### config.mk
export PLATFORM = ihp-sg13g2
export DESIGN_NAME = time_ascii_tx_flat
export DESIGN_NICKNAME = d
export VERILOG_FILES = /design/src/rtl/time_ascii_tx_pkg.sv /design/src/rtl/time_ascii_tx_if.sv /design/src/rtl/bcd_nibble_to_ascii.sv /design/src/rtl/time_ascii_tx.sv /design/src/flat_wrapper.sv
export SDC_FILE = /design/constraint.sdc
export NUM_CORES = 1
export LEC_CHECK = 0
export ABC_CLOCK_PERIOD_IN_PS = 1750
export BUFFER_PORTS_ARGS = -buffer_cell sg13g2_buf_4
export CORE_ASPECT_RATIO = 0.6
export CORE_UTILIZATION = 25
export CTS_BUF_LIST = sg13g2_buf_16
export CTS_CLUSTER_SIZE = 5
export DETAILED_ROUTE_END_ITERATION = 8
export PLACE_DENSITY_LB_ADDON = 0.3
export SLEW_MARGIN = 20
export SYNTH_ARGS = -nofsm -noshare
export SYNTH_HDL_FRONTEND = slang
export SYNTH_SLANG_ARGS = --single-unit
### constraint.sdc
create_clock -name clk -period 1.75 [get_ports clk]
set_input_delay 0.4375 -clock clk [delete_from_list [all_inputs] [get_ports clk]]
set_output_delay 0.4375 -clock clk [all_outputs]
set_load 0.05 [all_outputs]
### src/rtl/time_ascii_tx_pkg.sv
`default_nettype none
// +----------------------------------------------------------------------+
// | time_ascii_tx_pkg : shared types and ASCII constants for time_ascii_tx |
// | Revision: 1.0                                                          |
// +----------------------------------------------------------------------+
package time_ascii_tx_pkg;

  typedef enum logic [1:0] {
    STATE_IDLE = 2'd0,
    STATE_SEND = 2'd1,
    STATE_DONE = 2'd2
  } state_e;

  localparam int MSG_LEN = 12;
  localparam int IDX_W   = 4;

  localparam logic [7:0] ASCII_COLON = 8'h3A;
  localparam logic [7:0] ASCII_SPACE = 8'h20;
  localparam logic [7:0] ASCII_A     = 8'h41;
  localparam logic [7:0] ASCII_P     = 8'h50;
  localparam logic [7:0] ASCII_M     = 8'h4D;
  localparam logic [7:0] ASCII_QMARK = 8'h3F;
  localparam logic [7:0] ASCII_ZERO  = 8'h30;

  // Byte slots of the message "HH:MM:SS XM<eol>"
  localparam logic [IDX_W-1:0] IDX_H1  = 4'd0;
  localparam logic [IDX_W-1:0] IDX_H0  = 4'd1;
  localparam logic [IDX_W-1:0] IDX_C1  = 4'd2;
  localparam logic [IDX_W-1:0] IDX_M1  = 4'd3;
  localparam logic [IDX_W-1:0] IDX_M0  = 4'd4;
  localparam logic [IDX_W-1:0] IDX_C2  = 4'd5;
  localparam logic [IDX_W-1:0] IDX_S1  = 4'd6;
  localparam logic [IDX_W-1:0] IDX_S0  = 4'd7;
  localparam logic [IDX_W-1:0] IDX_SP  = 4'd8;
  localparam logic [IDX_W-1:0] IDX_AP  = 4'd9;
  localparam logic [IDX_W-1:0] IDX_MM  = 4'd10;
  localparam logic [IDX_W-1:0] IDX_EOL = 4'd11;

  typedef struct packed {
    logic       pm;
    logic [7:0] hh;
    logic [7:0] mm;
    logic [7:0] ss;
  } snapshot_t;

endpackage
`default_nettype wire

### src/rtl/time_ascii_tx_if.sv
`default_nettype none
// +----------------------------------------------------------------------+
// | time_ascii_tx_if : valid/ready byte stream carrying the ASCII message  |
// | Revision: 1.0                                                          |
// +----------------------------------------------------------------------+
interface time_ascii_tx_if;
  logic [7:0] tx_data;
  logic       tx_valid;
  logic       tx_ready;

  modport master (
    output tx_data,
    output tx_valid,
    input  tx_ready
  );

  modport slave (
    input  tx_data,
    input  tx_valid,
    output tx_ready
  );
endinterface
`default_nettype wire

### src/rtl/bcd_nibble_to_ascii.sv
`default_nettype none
// +----------------------------------------------------------------------+
// | bcd_nibble_to_ascii : one BCD digit to ASCII, '?' for nibbles above 9  |
// | Revision: 1.0                                                          |
// +----------------------------------------------------------------------+
module bcd_nibble_to_ascii (
  input  logic [3:0] nibble_i,
  output logic [7:0] ascii_o
);
  import time_ascii_tx_pkg::*;

  always_comb begin
    if (nibble_i > 4'd9) begin
      ascii_o = ASCII_QMARK;
    end else begin
      ascii_o = ASCII_ZERO + {4'h0, nibble_i};
    end
  end

endmodule
`default_nettype wire

### src/rtl/time_ascii_tx.sv
`default_nettype none
// +----------------------------------------------------------------------+
// | time_ascii_tx : snapshots a BCD 12-hour time and streams it as ASCII  |
// | Revision: 1.0                                                          |
// +----------------------------------------------------------------------+
module time_ascii_tx #(
  parameter bit         LEADING_BLANK = 1'b0,
  parameter logic [7:0] EOL_CHAR      = 8'h0A
) (
  input  logic            clk,
  input  logic            reset,
  input  logic            start,
  input  logic            pm,
  input  logic [7:0]      hh,
  input  logic [7:0]      mm,
  input  logic [7:0]      ss,
  time_ascii_tx_if.master tx,
  output logic            busy,
  output logic            done
);
  import time_ascii_tx_pkg::*;

  localparam logic [1:0]       IDLE     = STATE_IDLE;
  localparam logic [1:0]       SEND     = STATE_SEND;
  localparam logic [1:0]       DONE     = STATE_DONE;
  localparam logic [IDX_W-1:0] LAST_IDX = IDX_W'(MSG_LEN - 1);

  logic [1:0]       state_q, state_d;
  logic [IDX_W-1:0] index_q, index_d;
  snapshot_t        snap_q,  snap_d;

  logic       valid;
  logic       accept;
  logic [3:0] nibble_sel;
  logic [7:0] digit_ascii;
  logic [7:0] byte_sel;

  assign valid  = (state_q == SEND);
  assign accept = valid && tx.tx_ready;

  always_comb begin
    state_d = state_q;
    index_d = index_q;
    snap_d  = snap_q;
    case (state_q)
      IDLE: begin
        if (start) begin
          snap_d  = '{pm: pm, hh: hh, mm: mm, ss: ss};
          index_d = '0;
          state_d = SEND;
        end
      end
      SEND: begin
        if (accept) begin
          if (index_q == LAST_IDX) begin
            index_d = '0;
            state_d = DONE;
          end else begin
            index_d = index_q + IDX_W'(1);
          end
        end
      end
      DONE:    state_d = IDLE;
      default: state_d = IDLE;
    endcase
  end

  always_ff @(posedge clk) begin
    if (reset) begin
      state_q <= IDLE;
      index_q <= '0;
      snap_q  <= '0;
    end else begin
      state_q <= state_d;
      index_q <= index_d;
      snap_q  <= snap_d;
    end
  end

  // Only the six digit slots reach the converter; other slots ignore it.
  always_comb begin
    nibble_sel = 4'h0;
    case (index_q)
      IDX_H1:  nibble_sel = snap_q.hh[7:4];
      IDX_H0:  nibble_sel = snap_q.hh[3:0];
      IDX_M1:  nibble_sel = snap_q.mm[7:4];
      IDX_M0:  nibble_sel = snap_q.mm[3:0];
      IDX_S1:  nibble_sel = snap_q.ss[7:4];
      IDX_S0:  nibble_sel = snap_q.ss[3:0];
      default: nibble_sel = 4'h0;
    endcase
  end

  bcd_nibble_to_ascii u_digit (
    .nibble_i (nibble_sel),
    .ascii_o  (digit_ascii)
  );

  always_comb begin
    byte_sel = digit_ascii;
    case (index_q)
      IDX_H1: begin
        if (LEADING_BLANK && (snap_q.hh[7:4] == 4'h0)) begin
          byte_sel = ASCII_SPACE;
        end
      end
      IDX_C1, IDX_C2: byte_sel = ASCII_COLON;
      IDX_SP:         byte_sel = ASCII_SPACE;
      IDX_AP:         byte_sel = snap_q.pm ? ASCII_P : ASCII_A;
      IDX_MM:         byte_sel = ASCII_M;
      IDX_EOL:        byte_sel = EOL_CHAR;
      default:        byte_sel = digit_ascii;
    endcase
  end

  assign tx.tx_valid = valid;
  assign tx.tx_data  = valid ? byte_sel : 8'h00;
  assign busy        = valid;
  assign done        = (state_q == DONE);

endmodule
`default_nettype wire

### src/flat_wrapper.sv
// flat-port wrapper written by rule: the top's interface ports become plain ports
module time_ascii_tx_flat import time_ascii_tx_pkg::*;
#(
  parameter bit         LEADING_BLANK = 1'b0,
  parameter logic [7:0] EOL_CHAR      = 8'h0A
)
  (clk, reset, start, pm, hh, mm, ss, busy, done, tx_tx_data, tx_tx_valid, tx_tx_ready);
  time_ascii_tx_if tx_i ();
  input  logic clk;
  input  logic reset;
  input  logic start;
  input  logic pm;
  input  logic [7:0] hh;
  input  logic [7:0] mm;
  input  logic [7:0] ss;
  output logic busy;
  output logic done;
  output wire logic [$bits(tx_i.tx_data)-1:0] tx_tx_data;
  output wire logic [$bits(tx_i.tx_valid)-1:0] tx_tx_valid;
  input wire logic [$bits(tx_i.tx_ready)-1:0] tx_tx_ready;
  assign tx_tx_data = tx_i.tx_data;
  assign tx_tx_valid = tx_i.tx_valid;
  assign tx_i.tx_ready = tx_tx_ready;
  time_ascii_tx #(.LEADING_BLANK(LEADING_BLANK), .EOL_CHAR(EOL_CHAR)) u_core (.clk(clk), .reset(reset), .start(start), .pm(pm), .hh(hh), .mm(mm), .ss(ss), .tx(tx_i), .busy(busy), .done(done));
endmodule
==> PnR_summary.wiki, run 1 <==
{| class="wikitable"
! Metric !! Value
|-
| Result of the run || finished, final reports clean
|-
| Type of the most critical hold path || register to register
|-
| Arrival time worst endpoint || 1.28 ns
|-
| Area growth from synthesis to layout || 39.19%
|-
| Switching pwr || 0.3861 mW
|-
| Die W || 180.2 um
|-
| Number of pins with negative max-slew slack in the final report || 0
|-
| Number of top-level design ports || 40
|-
| Fraction of power spent switching nets || 0.1741
|-
| Sequential-to-total area share from yosys stat || 0.4802
|-
| DR vias || 1609
|-
| Pre-antenna DRT Iters || 4
|-
| CP startpoint || u_core.index_q[1]$_SDFFE_PP0P_
|-
| Clock tree buffer depth || 2
|-
| Grt ovf || 0
|-
| Ratio of routed vias to standard cells || 5.399
|-
| Critical-path maximum fanout || 8
|-
| Clock transition at the registers of the reported paths || roughly 0.02 ns
|-
| Setup repair after global routing missed its margin || yes
|-
| LEAKAGE || ~500 nW
|-
| Initial Util || 0.2632
|-
| Number of synthesized register bits || 31
|-
| Total CTS buffers || 9
|-
| Final critical path time including I/O delays and setup || 1.719 ns
|-
| Highest clock rate || roughly 580 MHz
|-
| Share of cells above drive strength 1 || 0.2181
|-
| Flip-flop and latch area || ~1500 um^2
|-
| Vertical die dimension || 122.1 um
|-
| Synthesized instance count || 212
|-
| Number of DRC markers in iteration 0 || 56
|-
| Worst-Skew Late Latency || 0.16 ns
|-
| Worst Tran Pin Value || approximately 0.23 ns
|-
| TritonCTS clock tree || built
|-
| Worst Path Required || 1.31 ns
|-
| Area used by multi-input combinational logic || between 1000 and 1500 um^2
|-
| Fraction of synthesized cell area taken by the top area cell type || 0.4802
|-
| Maximum number of pins on one net before global-route repair || 9
|-
| Pwr per Cell Area || 504.0 nW/um^2
|-
| Most used flip-flop cell after synthesis || sg13g2_dfrbpq_1
|-
| Most frequent cells in the layout || sg13g2_nand2_1, sg13g2_buf_4, sg13g2_a21oi_1, sg13g2_tiehi, sg13g2_dfrbpq_1
|-
| First-pass GRT wire length || 11580 um
|-
| RePlAce Congestion || around 0.5
|-
| Netlist cell types || 27
|-
| Source of the worst register-to-register timing path || u_core.state_q[1]$_SDFFE_PP0P_
|-
| Setup violations, final || 0
|-
| Most common library cell in the layout ignoring fill and taps || sg13g2_nand2_1
|-
| Count of fill cells added during filler insertion || 781
|-
| WL per Instance || roughly 24 um
|-
| Worst Setup Start Kind || register
|-
| Worst Min Path Start || u_core.snap_q[0]$_SDFFE_PP0P_
|-
| Layout net count || 328
|-
| Number of antenna cells inserted || 0
|-
| Die area || 22010 um^2
|-
| Worst Setup End Kind || output port
|-
| Min Hold Slack || between 0.2 and 0.3 ns
|-
| Number of endpoints with negative hold slack in the final report || 0
|-
| IO buf count || 38
|-
| Largest cells by area after synthesis || sg13g2_dfrbpq_1, sg13g2_nand2_1, sg13g2_a21oi_1
|-
| Row count || 22
|-
| Final Routed Wirelength || 7228 um
|-
| Dominant cell type by area after synthesis || sg13g2_dfrbpq_1
|-
| Vias in the first global route || approximately 1800
|-
| Maximum level of the CTS H-tree || 3
|-
| Fraction of power consumed by combinational cells || 0.083
|-
| Total track usage || 0.04849
|-
| Worst max-slew margin expressed relative to the limit || 0.9080
|-
| Int Pwr || 1.832 mW
|-
| Number of routed nets with antenna violations || 0
|-
| PnR Total Power || 2.218 mW
|-
| Tapcells inserted || 0
|-
| Area inside the core boundary || 12020 um^2
|-
| Final period util || 0.9824
|-
| Initial antenna violation count || 0
|-
| Maximum vdd drop || 6.683 mV
|-
| Kind of critical path || register to output port
|-
| Final clock skew || 0.002016 ns
|-
| Max-fanout violation count || 0
|-
| Sum of net half-perimeters after detailed placement || roughly 5900 um
|-
| Post-synthesis area per instance || 14.92 um^2
|-
| Core occupancy in the finished layout || 0.3664
|-
| Clock power share || 0.457
|-
| Root cell of the clock tree || sg13g2_buf_16
|-
| Hold-fix buffer count after cts || 0
|-
| Setup TNS || 0 ns
|-
| Yosys warns || 1
|-
| Flop pwr share || 0.460
|-
| Sinks on Clock Net || 31
|-
| Syn Std Cell Area || around 3200 um^2
|-
| Maximum capacitance violations || 0
|-
| DRC viols || 0
|}
-- metrics by stage --
stage / cell area [um^2] / setup WS (ns) / std cells
after detailed placement: 3930 / 0.1080 / 286
after global placement: 3930 / 0.1393 / 286
after global routing: 4402 / -0.06315 / 298
after floorplan: 3380 / 0.1108 / 242
final: 4402 / 0.03086 / 298
after CTS: 4356 / 0.008295 / 296
-- sequential cells by signal, summed over array words and instances (netlist names) --
name and cells:
u_core.index_q 4, u_core.snap_q 25, u_core.state_q 2
-- final cells by class --
cell class | instances | area share
clock buffers | 9 | 0.09275
repair buffers | 62 | 0.1682
inverters | 5 | 0.006595
tie cells | 32 | 0.05276
multi-input cells | 158 | 0.3326
clock inverters | 1 | 0.001237
flip-flops and latches | 31 | 0.3458
-- final timing paths --
check	to	slack, ns	cells past startpoint
max	tx_tx_data[0]	0.03	6
min	u_core.snap_q[0]$_SDFFE_PP0P_	0.30	2
max reg2reg	u_core.index_q[2]$_SDFFE_PP0P_	0.65	6
min reg2reg	u_core.snap_q[0]$_SDFFE_PP0P_	0.30	2
-- cells by family after synthesis --
| group | after synthesis | synth area share |
|---|---|---|
| simple gates | 99 | 0.2473 |
| other cells | 2 | 0.004590 |
| buf+inv | 21 | 0.06082 |
| mux | 8 | 0.04590 |
| compound gates | 51 | 0.1612 |
| flops | 31 | 0.4802 |
-- power by group through the flow --
stage	combinational [mW]	clock (mW)	sequential, mW
after floorplan	0.104	0	1.02
after global placement	0.179	0	1.03
after global routing	0.205	1.06	1.02
after detailed placement	0.180	0	1.03
after CTS	0.181	1.03	1.02
final	0.183	1.01	1.02
-- layer usage --
metal   vias up  routed length (um)  GRT usage
Metal3       20                3863    0.09303
Metal4        0                 150   0.001523
Metal5        -                   0          0
Metal1      879                   -          -
Metal2      710                3213    0.09989
-- synthesized netlist by cell type (2+ instances only) --
| library cell | count |
|---|---|
| sg13g2_a21o_1 | 2 |
| sg13g2_buf_8 | 2 |
| sg13g2_nor3_1 | 5 |
| sg13g2_dfrbpq_1 | 31 |
| sg13g2_buf_2 | 4 |
| sg13g2_a21oi_1 | 34 |
| sg13g2_nor2b_1 | 5 |
| sg13g2_nor2_1 | 15 |
| sg13g2_a221oi_1 | 6 |
| sg13g2_and2_1 | 3 |
| sg13g2_nand3_1 | 7 |
| sg13g2_mux2_1 | 8 |
| sg13g2_inv_1 | 4 |
| sg13g2_o21ai_1 | 5 |
| sg13g2_nand2_1 | 58 |
| sg13g2_buf_1 | 9 |
| sg13g2_a22oi_1 | 4 |
-- worst max-delay path: stages (launching register included) --
cell	delay, ns
sg13g2_dfrbpq_2	0.23
sg13g2_mux2_1	0.19
sg13g2_a22oi_1	0.12
sg13g2_nand3_1	0.18
sg13g2_o21ai_1	0.17
sg13g2_a21oi_2	0.10
sg13g2_buf_4	0.12
-- timing repair --
action	CTS	global route
setup buffers	0	2
gates resized for setup	5	8
pin swaps	1	6
endpoints found under the setup margin	3	4
Power figures use the tool's default switching activity.
==> run 2, diff against run 1 <==
--- a/config.mk
+++ b/config.mk
@@ -12,8 +12,8 @@
 export CTS_BUF_LIST = sg13g2_buf_16
 export CTS_CLUSTER_SIZE = 5
 export DETAILED_ROUTE_END_ITERATION = 8
+export MAX_ROUTING_LAYER = Metal4
 export PLACE_DENSITY_LB_ADDON = 0.3
-export SLEW_MARGIN = 20
 export SYNTH_ARGS = -nofsm -noshare
 export SYNTH_HDL_FRONTEND = slang
 export SYNTH_SLANG_ARGS = --single-unit
==> run 2 against run 1 <==
Effect of this change: count of clock-buffer cells in the layout stayed put; critical path depth unchanged; clock power is essentially flat; worst setup slack better by 0.015 ns; register-to-register slack about the same; utilization hardly changed; power decreased by 0.26%; first-iteration DRC count shrank 11%; critical endpoint unchanged; largest cell class unchanged.
==> PnR_summary.wiki, run 2 (same netlist as run 1, synthesis figures left out) <==
{| class="wikitable"
! Metric !! Value
|-
| Placed Area || 3930 um^2 (unchanged)
|-
| IO buf count || 38 (unchanged)
|-
| Max-fanout violation count || 0 (unchanged)
|-
| Worst Setup End Kind || output port
|-
| Total track usage || 0.06858 (+0.02009)
|-
| Number of top-level design ports || 40 (unchanged)
|-
| R2R setup slack || 0.65 ns (about the same)
|-
| RePlAce Congestion || 0.6083 (+24%)
|-
| Critical-path maximum fanout || 8 (unchanged)
|-
| Worst Path Required || 1.31 ns (about the same)
|-
| Maximum vdd drop || 7.735 mV (+16%)
|-
| Initial antenna violation count || 0 (unchanged)
|-
| Layout net count || 328 (unchanged)
|-
| Final critical path time including I/O delays and setup || 1.704 ns (-0.01548 ns)
|-
| Highest clock rate || 587.0 MHz (+0.91%)
|-
| WL per Instance || 24.30 um (+0.17%)
|-
| Biggest regs || u_core.snap_q (25), u_core.index_q (4), u_core.state_q (2)
|-
| Die area || 22010 um^2 (unchanged)
|-
| Worst Setup Start Kind || register
|-
| Type of the most critical hold path || register to register
|-
| Setup TNS || 0 ns (unchanged)
|-
| Maximum capacitance violations || 0 (unchanged)
|-
| Number of endpoints with negative hold slack in the final report || 0 (unchanged)
|-
| Final period util || 0.9735 (-0.008843)
|-
| Setup repair after global routing missed its margin || yes
|-
| Worst-Skew Late Latency || 0.16 ns (about the same)
|-
| Arrival time worst endpoint || 1.27 ns (about the same)
|-
| Most common library cell in the layout ignoring fill and taps || sg13g2_nand2_1
|-
| DRC viols || 0 (unchanged)
|-
| Clock tree buffer depth || 2 (unchanged)
|-
| Setup violations, final || 0 (unchanged)
|-
| Most flops, register || u_core.snap_q
|-
| Ratio of routed vias to standard cells || 5.315 (-1.6%)
|-
| Maximum level of the CTS H-tree || 3 (unchanged)
|-
| Maximum number of pins on one net before global-route repair || 9 (unchanged)
|-
| Sum of net half-perimeters after detailed placement || 5931 um (unchanged)
|-
| Tapcells inserted || 0 (unchanged)
|-
| Final clock skew || 0.002080 ns (+0.00006353 ns)
|-
| Die W || 180.2 um (unchanged)
|-
| Number of routed nets with antenna violations || 0 (unchanged)
|-
| Final Routed Wirelength || 7240 um (+0.17%)
|-
| Initial Util || 0.2632 (unchanged)
|-
| Max FFs per register || 25 (unchanged)
|-
| Number of DRC markers in iteration 0 || 50 (-11%)
|-
| Min Hold Slack || 0.2965 ns (-0.0004330 ns)
|-
| Worst Tran Pin Value || 0.2455 ns (+0.01486 ns)
|-
| Count of fill cells added during filler insertion || 783 (+0.26%)
|-
| Grt ovf || 0 (unchanged)
|-
| Number of antenna cells inserted || 0 (unchanged)
|-
| Vias in the first global route || 1823 (+0.83%)
|-
| Pwr per Cell Area || 503.1 nW/um^2 (-0.18%)
|-
| Share of cells above drive strength 1 || 0.2148 (-0.003356)
|-
| Area growth from synthesis to layout || 39.07% (about the same)
|-
| DR vias || 1584 (-1.6%)
|-
| TritonCTS clock tree || built
|-
| Total CTS buffers || 9 (unchanged)
|-
| Most frequent cells in the layout || sg13g2_nand2_1, sg13g2_buf_4, sg13g2_a21oi_1, sg13g2_tiehi, sg13g2_dfrbpq_1
|-
| First-pass GRT wire length || 11650 um (+0.56%)
|-
| Hold-fix buffer count after cts || 0 (unchanged)
|-
| Kind of critical path || register to output port
|-
| Area inside the core boundary || 12020 um^2 (unchanged)
|-
| Pre-antenna DRT Iters || 4 (unchanged)
|-
| LEAKAGE || 501.0 nW (about the same)
|-
| Result of the run || finished, final reports clean
|-
| Row count || 22 (unchanged)
|-
| Root cell of the clock tree || sg13g2_buf_16
|-
| Area of all placed cells without fillers || 4398 um^2 (about the same)
|-
| Vertical die dimension || 122.1 um (unchanged)
|-
| Number of pins with negative max-slew slack in the final report || 0 (unchanged)
|-
| Clock transition at the registers of the reported paths || 0.02 ns (about the same)
|-
| Sinks on Clock Net || 31 (unchanged)
|-
| Worst max-slew margin expressed relative to the limit || 0.9021 (-0.005927)
|}
## run 2: cell count changes in the layout (fill, tap and decap cells not counted)
| cell | delta |
|---|---|
| sg13g2_and2_2 | -1 |
| sg13g2_and2_1 | +1 |
| sg13g2_nor2b_2 | -1 |
| sg13g2_buf_1 | -1 |
| sg13g2_nor2b_1 | +1 |
| sg13g2_buf_2 | +1 |
## run 2: worst paths after layout
check             depth (start not counted)                             end                           start
setup / recovery                          6                   tx_tx_data[0]  u_core.index_q[1]$_SDFFE_PP0P_
hold / removal                            2   u_core.snap_q[0]$_SDFFE_PP0P_   u_core.snap_q[0]$_SDFFE_PP0P_
hold reg to reg                           2   u_core.snap_q[0]$_SDFFE_PP0P_   u_core.snap_q[0]$_SDFFE_PP0P_
setup reg to reg                          6  u_core.index_q[2]$_SDFFE_PP0P_  u_core.state_q[1]$_SDFFE_PP0P_
## run 2: where the power goes
part	total, mW	switching [mW]	internal (mW)
clock network	1.01	0.262	0.746
registers	1.02	0.0155	1.01
logic	0.183	0.103	0.0793
## run 2: what timing repair did
action,4_1_cts,5_1_grt
gates resized for setup,5,7
pin swaps,1,5
endpoints found under the setup margin,3,4
setup buffers,0,2
## run 2: final cells by class
cell class	count	area [um^2]	area share
clock buffer	9	408.2	0.09282
timing repair buffer	62	742.1	0.1687
tie	32	232.2	0.05281
inverter	5	29.03	0.006601
multi-input combinational	158	1459	0.3317
clock inverter	1	5.443	0.001238
sequential	31	1522	0.3461
## run 2: worst max-delay path, cell delays in order, from the launching register on
cell             delay [ns]
sg13g2_dfrbpq_2        0.23
sg13g2_mux2_1          0.19
sg13g2_a22oi_1         0.12
sg13g2_nand3_1         0.17
sg13g2_o21ai_1         0.18
sg13g2_a21oi_2         0.10
sg13g2_buf_4           0.12
## run 2: routing by layer
layer   vias to the layer above  wire length (um)  global-route usage
Metal1                      878                 -                   -
Metal3                       17              3873             0.09318
Metal4                        0               177            0.002394
Metal2                      689              3189              0.1001
Metal5                        -                 0                   -
## run 2: through the flow
step / utilization / instances / worst slack (ns) / total power [mW]
floorplan: - / 242 / 0.1108 / 1.124
global placement: 0.3271 / 286 / 0.1393 / 1.207
detailed placement: 0.3271 / 286 / 0.1080 / 1.207
CTS: 0.3626 / 296 / 0.008295 / 2.229
global route: 0.3661 / 298 / -0.06534 / 2.291
finish: 0.3661 / 298 / 0.04633 / 2.213
==> run 3, diff against run 2 <==
--- a/config.mk
+++ b/config.mk
@@ -5,7 +5,7 @@
 export SDC_FILE = /design/constraint.sdc
 export NUM_CORES = 1
 export LEC_CHECK = 0
-export ABC_CLOCK_PERIOD_IN_PS = 1750
+export ABC_CLOCK_PERIOD_IN_PS = 1700
 export BUFFER_PORTS_ARGS = -buffer_cell sg13g2_buf_4
 export CORE_ASPECT_RATIO = 0.6
 export CORE_UTILIZATION = 25
==> constraint.sdc (replaced) <==
create_clock -name clk -period 1.7 [get_ports clk]
set_input_delay 0.425 -clock clk [delete_from_list [all_inputs] [get_ports clk]]
set_output_delay 0.425 -clock clk [all_outputs]
set_load 0.05 [all_outputs]
==> run 3 against run 2 <==
Effect of this change: power rose by 3.2%; clock skew fell by 0.00080 ns; worst hold slack got worse by 0.0021 ns; combinational power rose by 4%; worst setup slack got worse by 0.042 ns; non-clock buffer count rose by 4; via count rose by 0.82%; critical path depth did not move; first-iteration DRC count rose by 82%; clock power barely moved; sequential share of layout area fell by 0.38 points; largest cell class unchanged.
==> PnR_summary.wiki, run 3 (same netlist as run 1, synthesis figures left out) <==
{| class="wikitable"
! Metric !! Value
|-
| Area growth from synthesis to layout || 40.79%
|-
| Most frequent cells in the layout || sg13g2_nand2_1, sg13g2_buf_4, sg13g2_a21oi_1, sg13g2_tiehi, sg13g2_dfrbpq_1
|-
| Biggest regs || u_core.snap_q (25), u_core.index_q (4), u_core.state_q (2)
|-
| Clock power share || 0.456 (about the same)
|-
| Maximum capacitance violations || 0 (unchanged)
|-
| Area of all placed cells without fillers || 4453 um^2 (+1.2%)
|-
| Hold-fix buffer count after cts || 0 (unchanged)
|-
| Worst-Skew Late Latency || 0.16 ns (about the same)
|-
| Int Pwr || 1.888 mW (+3.1%)
|-
| Pwr per Cell Area || 512.8 nW/um^2 (+1.9%)
|-
| Slowest stage cell on the critical path || sg13g2_dfrbpq_2
|-
| Number of buffer and inverter stages on the critical path || 1 (unchanged)
|-
| Pre-antenna DRT Iters || 4 (unchanged)
|-
| Worst slack after detailed placement || 0.05145 ns (-0.05656 ns)
|-
| FF-to-FF path depth || 6 (unchanged)
|-
| Sequence of cells on the critical path || mux2_1 > a221oi_1 > nor2_2 > a221oi_1 > nor3_2 > buf_8
|-
| Total CTS buffers || 9 (unchanged)
|-
| Total track usage || 0.06730 (-0.001277)
|-
| Worst max-slew margin expressed relative to the limit || 0.9052 (+0.003075)
|-
| Worst Setup Start Kind || register
|-
| Kind of critical path || register to output port
|-
| Grt ovf || 0 (unchanged)
|-
| Maximum number of pins on one net before global-route repair || 9 (unchanged)
|-
| Delay of the slowest critical-path stage || 0.23 ns (about the same)
|-
| Number of top-level design ports || 40 (unchanged)
|-
| PnR Total Power || 2.283 mW (+3.2%)
|-
| DR vias || 1597 (+0.82%)
|-
| Ratio of routed vias to standard cells || 5.288 (-0.51%)
|-
| Result of the run || finished, final reports clean
|-
| Final critical-path setup slack || 0.003855 ns (-0.04248 ns)
|-
| Vias in the first global route || 1778 (-2.5%)
|-
| Placed cells || 288 (+0.70%)
|-
| Number of pins with negative max-slew slack in the final report || 0 (unchanged)
|-
| Switching pwr || 0.3949 mW (+3.7%)
|-
| IO buf count || 38 (unchanged)
|-
| Top cell family by delay on the critical path || compound AO/OA/AOI/OAI gates
|-
| Layout net count || 332 (+1.2%)
|-
| RePlAce Congestion || 0.6131 (+0.79%)
|-
| Max-fanout violation count || 0 (unchanged)
|-
| Area inside the core boundary || 12020 um^2 (unchanged)
|-
| Min Hold Slack || 0.2943 ns (-0.002149 ns)
|-
| WL per Instance || 23.66 um (-2.6%)
|-
| Worst Path Required || 1.27 ns (-0.04 ns)
|-
| Vertical die dimension || 122.1 um (unchanged)
|-
| Setup violations, final || 0 (unchanged)
|-
| TritonCTS clock tree || built
|-
| Fraction of power spent switching nets || 0.1730 (+0.0008017)
|-
| Most flops, register || u_core.snap_q
|-
| Initial antenna violation count || 0 (unchanged)
|-
| Worst Tran Pin Value || 0.2378 ns (-0.007708 ns)
|-
| Clock transition at the registers of the reported paths || 0.02 ns (about the same)
|-
| Worst Setup End Kind || output port
|-
| Filler-free cell count of the finished design || 302 (+1.3%)
|-
| Sum of net half-perimeters after detailed placement || 5837 um (-1.6%)
|-
| Number of routed nets with antenna violations || 0 (unchanged)
|-
| Max FFs per register || 25 (unchanged)
|-
| Die W || 180.2 um (unchanged)
|-
| Die area || 22010 um^2 (unchanged)
|-
| Number of endpoints with negative hold slack in the final report || 0 (unchanged)
|-
| DRC viols || 0 (unchanged)
|-
| Clock tree buffer depth || 2 (unchanged)
|-
| LEAKAGE || 496.4 nW (-0.92%)
|-
| Setup repair after global routing missed its margin || yes
|-
| Maximum vdd drop || 5.937 mV (-23%)
|-
| Most repeated library cell on the critical path || sg13g2_a221oi_1
|-
| Type of the most critical hold path || register to register
|-
| Critical-path maximum fanout || 8 (unchanged)
|-
| Highest clock rate || 589.6 MHz
|-
| Tapcells inserted || 0 (unchanged)
|-
| Most common library cell in the layout ignoring fill and taps || sg13g2_nand2_1
|-
| Number of antenna cells inserted || 0 (unchanged)
|-
| Arrival time worst endpoint || 1.27 ns (about the same)
|-
| Final period util || 0.9977
|-
| Flop pwr share || 0.460 (-0.002)
|-
| Number of DRC markers in iteration 0 || 91 (+82%)
|-
| First-pass GRT wire length || 11470 um (-1.5%)
|-
| Sinks on Clock Net || 31 (unchanged)
|-
| Final clock skew || 0.001283 ns (-0.0007969 ns)
|-
| Placed Area || 3959 um^2 (+0.74%)
|-
| Cell depth of the worst setup path || 6 (unchanged)
|-
| Fraction of power consumed by combinational cells || 0.083 (about the same)
|-
| Row count || 22 (unchanged)
|-
| Share of cells above drive strength 1 || 0.2086 (-0.006156)
|-
| Final Routed Wirelength || 7145 um (-1.3%)
|-
| Final critical path time including I/O delays and setup || 1.696 ns
|-
| Number of cells on the worst hold path || 2 (unchanged)
|-
| Maximum level of the CTS H-tree || 3 (unchanged)
|-
| Root cell of the clock tree || sg13g2_buf_16
|-
| Initial Util || 0.2632 (unchanged)
|}
-- run 3: cell types whose count changed in the layout (fill, tap and decap cells not counted), sizes merged --
cell | previous run | this run
buf | 71 | 75
-- run 3: worst reg2reg max path, stage delays in order (launching register included) --
cell	delay (ns)
sg13g2_dfrbpq_1	0.18
sg13g2_nand2b_2	0.20
sg13g2_inv_2	0.14
sg13g2_nand2_2	0.10
sg13g2_or3_1	0.17
sg13g2_nor3_1	0.09
sg13g2_a21o_1	0.10
-- run 3: area by class of cell --
class / count / area (um^2)
repair buffers: 66 / 791.1
tie cells: 32 / 232.2
inverters: 5 / 29.03
clock buffers: 9 / 408.2
flip-flops and latches: 31 / 1524
fillers: 798 / 7562
multi-input cells: 158 / 1462
clock inverters: 1 / 5.443
-- run 3: routing by layer --
metal / GRT usage / routed length, um
Metal2: 0.1084 / 3322
Metal3: 0.08592 / 3772
Metal4: 0 / 49
Metal5: - / 0
-- run 3: per-stage QoR --
step                TNS [ns]  utilization
finish                     0       0.3706
global route         -0.1931       0.3706
CTS                        0       0.3673
detailed placement         0       0.3295
global placement           0       0.3295
floorplan                  0            -
-- run 3: power by group through the flow --
stage | sequential (mW) | clock [mW] | combinational [mW]
after floorplan | 1.05 | 0 | 0.108
after global placement | 1.06 | 0 | 0.186
after detailed placement | 1.06 | 0 | 0.187
after CTS | 1.05 | 1.06 | 0.190
after global routing | 1.05 | 1.09 | 0.214
final | 1.05 | 1.04 | 0.191
-- run 3: worst paths after layout --
kind | end | start | slack [ns]
worst max-delay path | tx_tx_data[2] | u_core.index_q[1]$_SDFFE_PP0P_ | 0.004
worst min-delay path | u_core.snap_q[4]$_SDFFE_PP0P_ | u_core.snap_q[4]$_SDFFE_PP0P_ | 0.29
worst max register to register | u_core.index_q[2]$_SDFFE_PP0P_ | u_core.state_q[1]$_SDFFE_PP0P_ | 0.60
worst min register to register | u_core.snap_q[4]$_SDFFE_PP0P_ | u_core.snap_q[4]$_SDFFE_PP0P_ | 0.29
-- run 3: repair_timing --
action	in CTS	in global routing
gates resized for setup	8	5
setup buffers	2	2
pin swaps	4	6
setup endpoints to repair	3	3
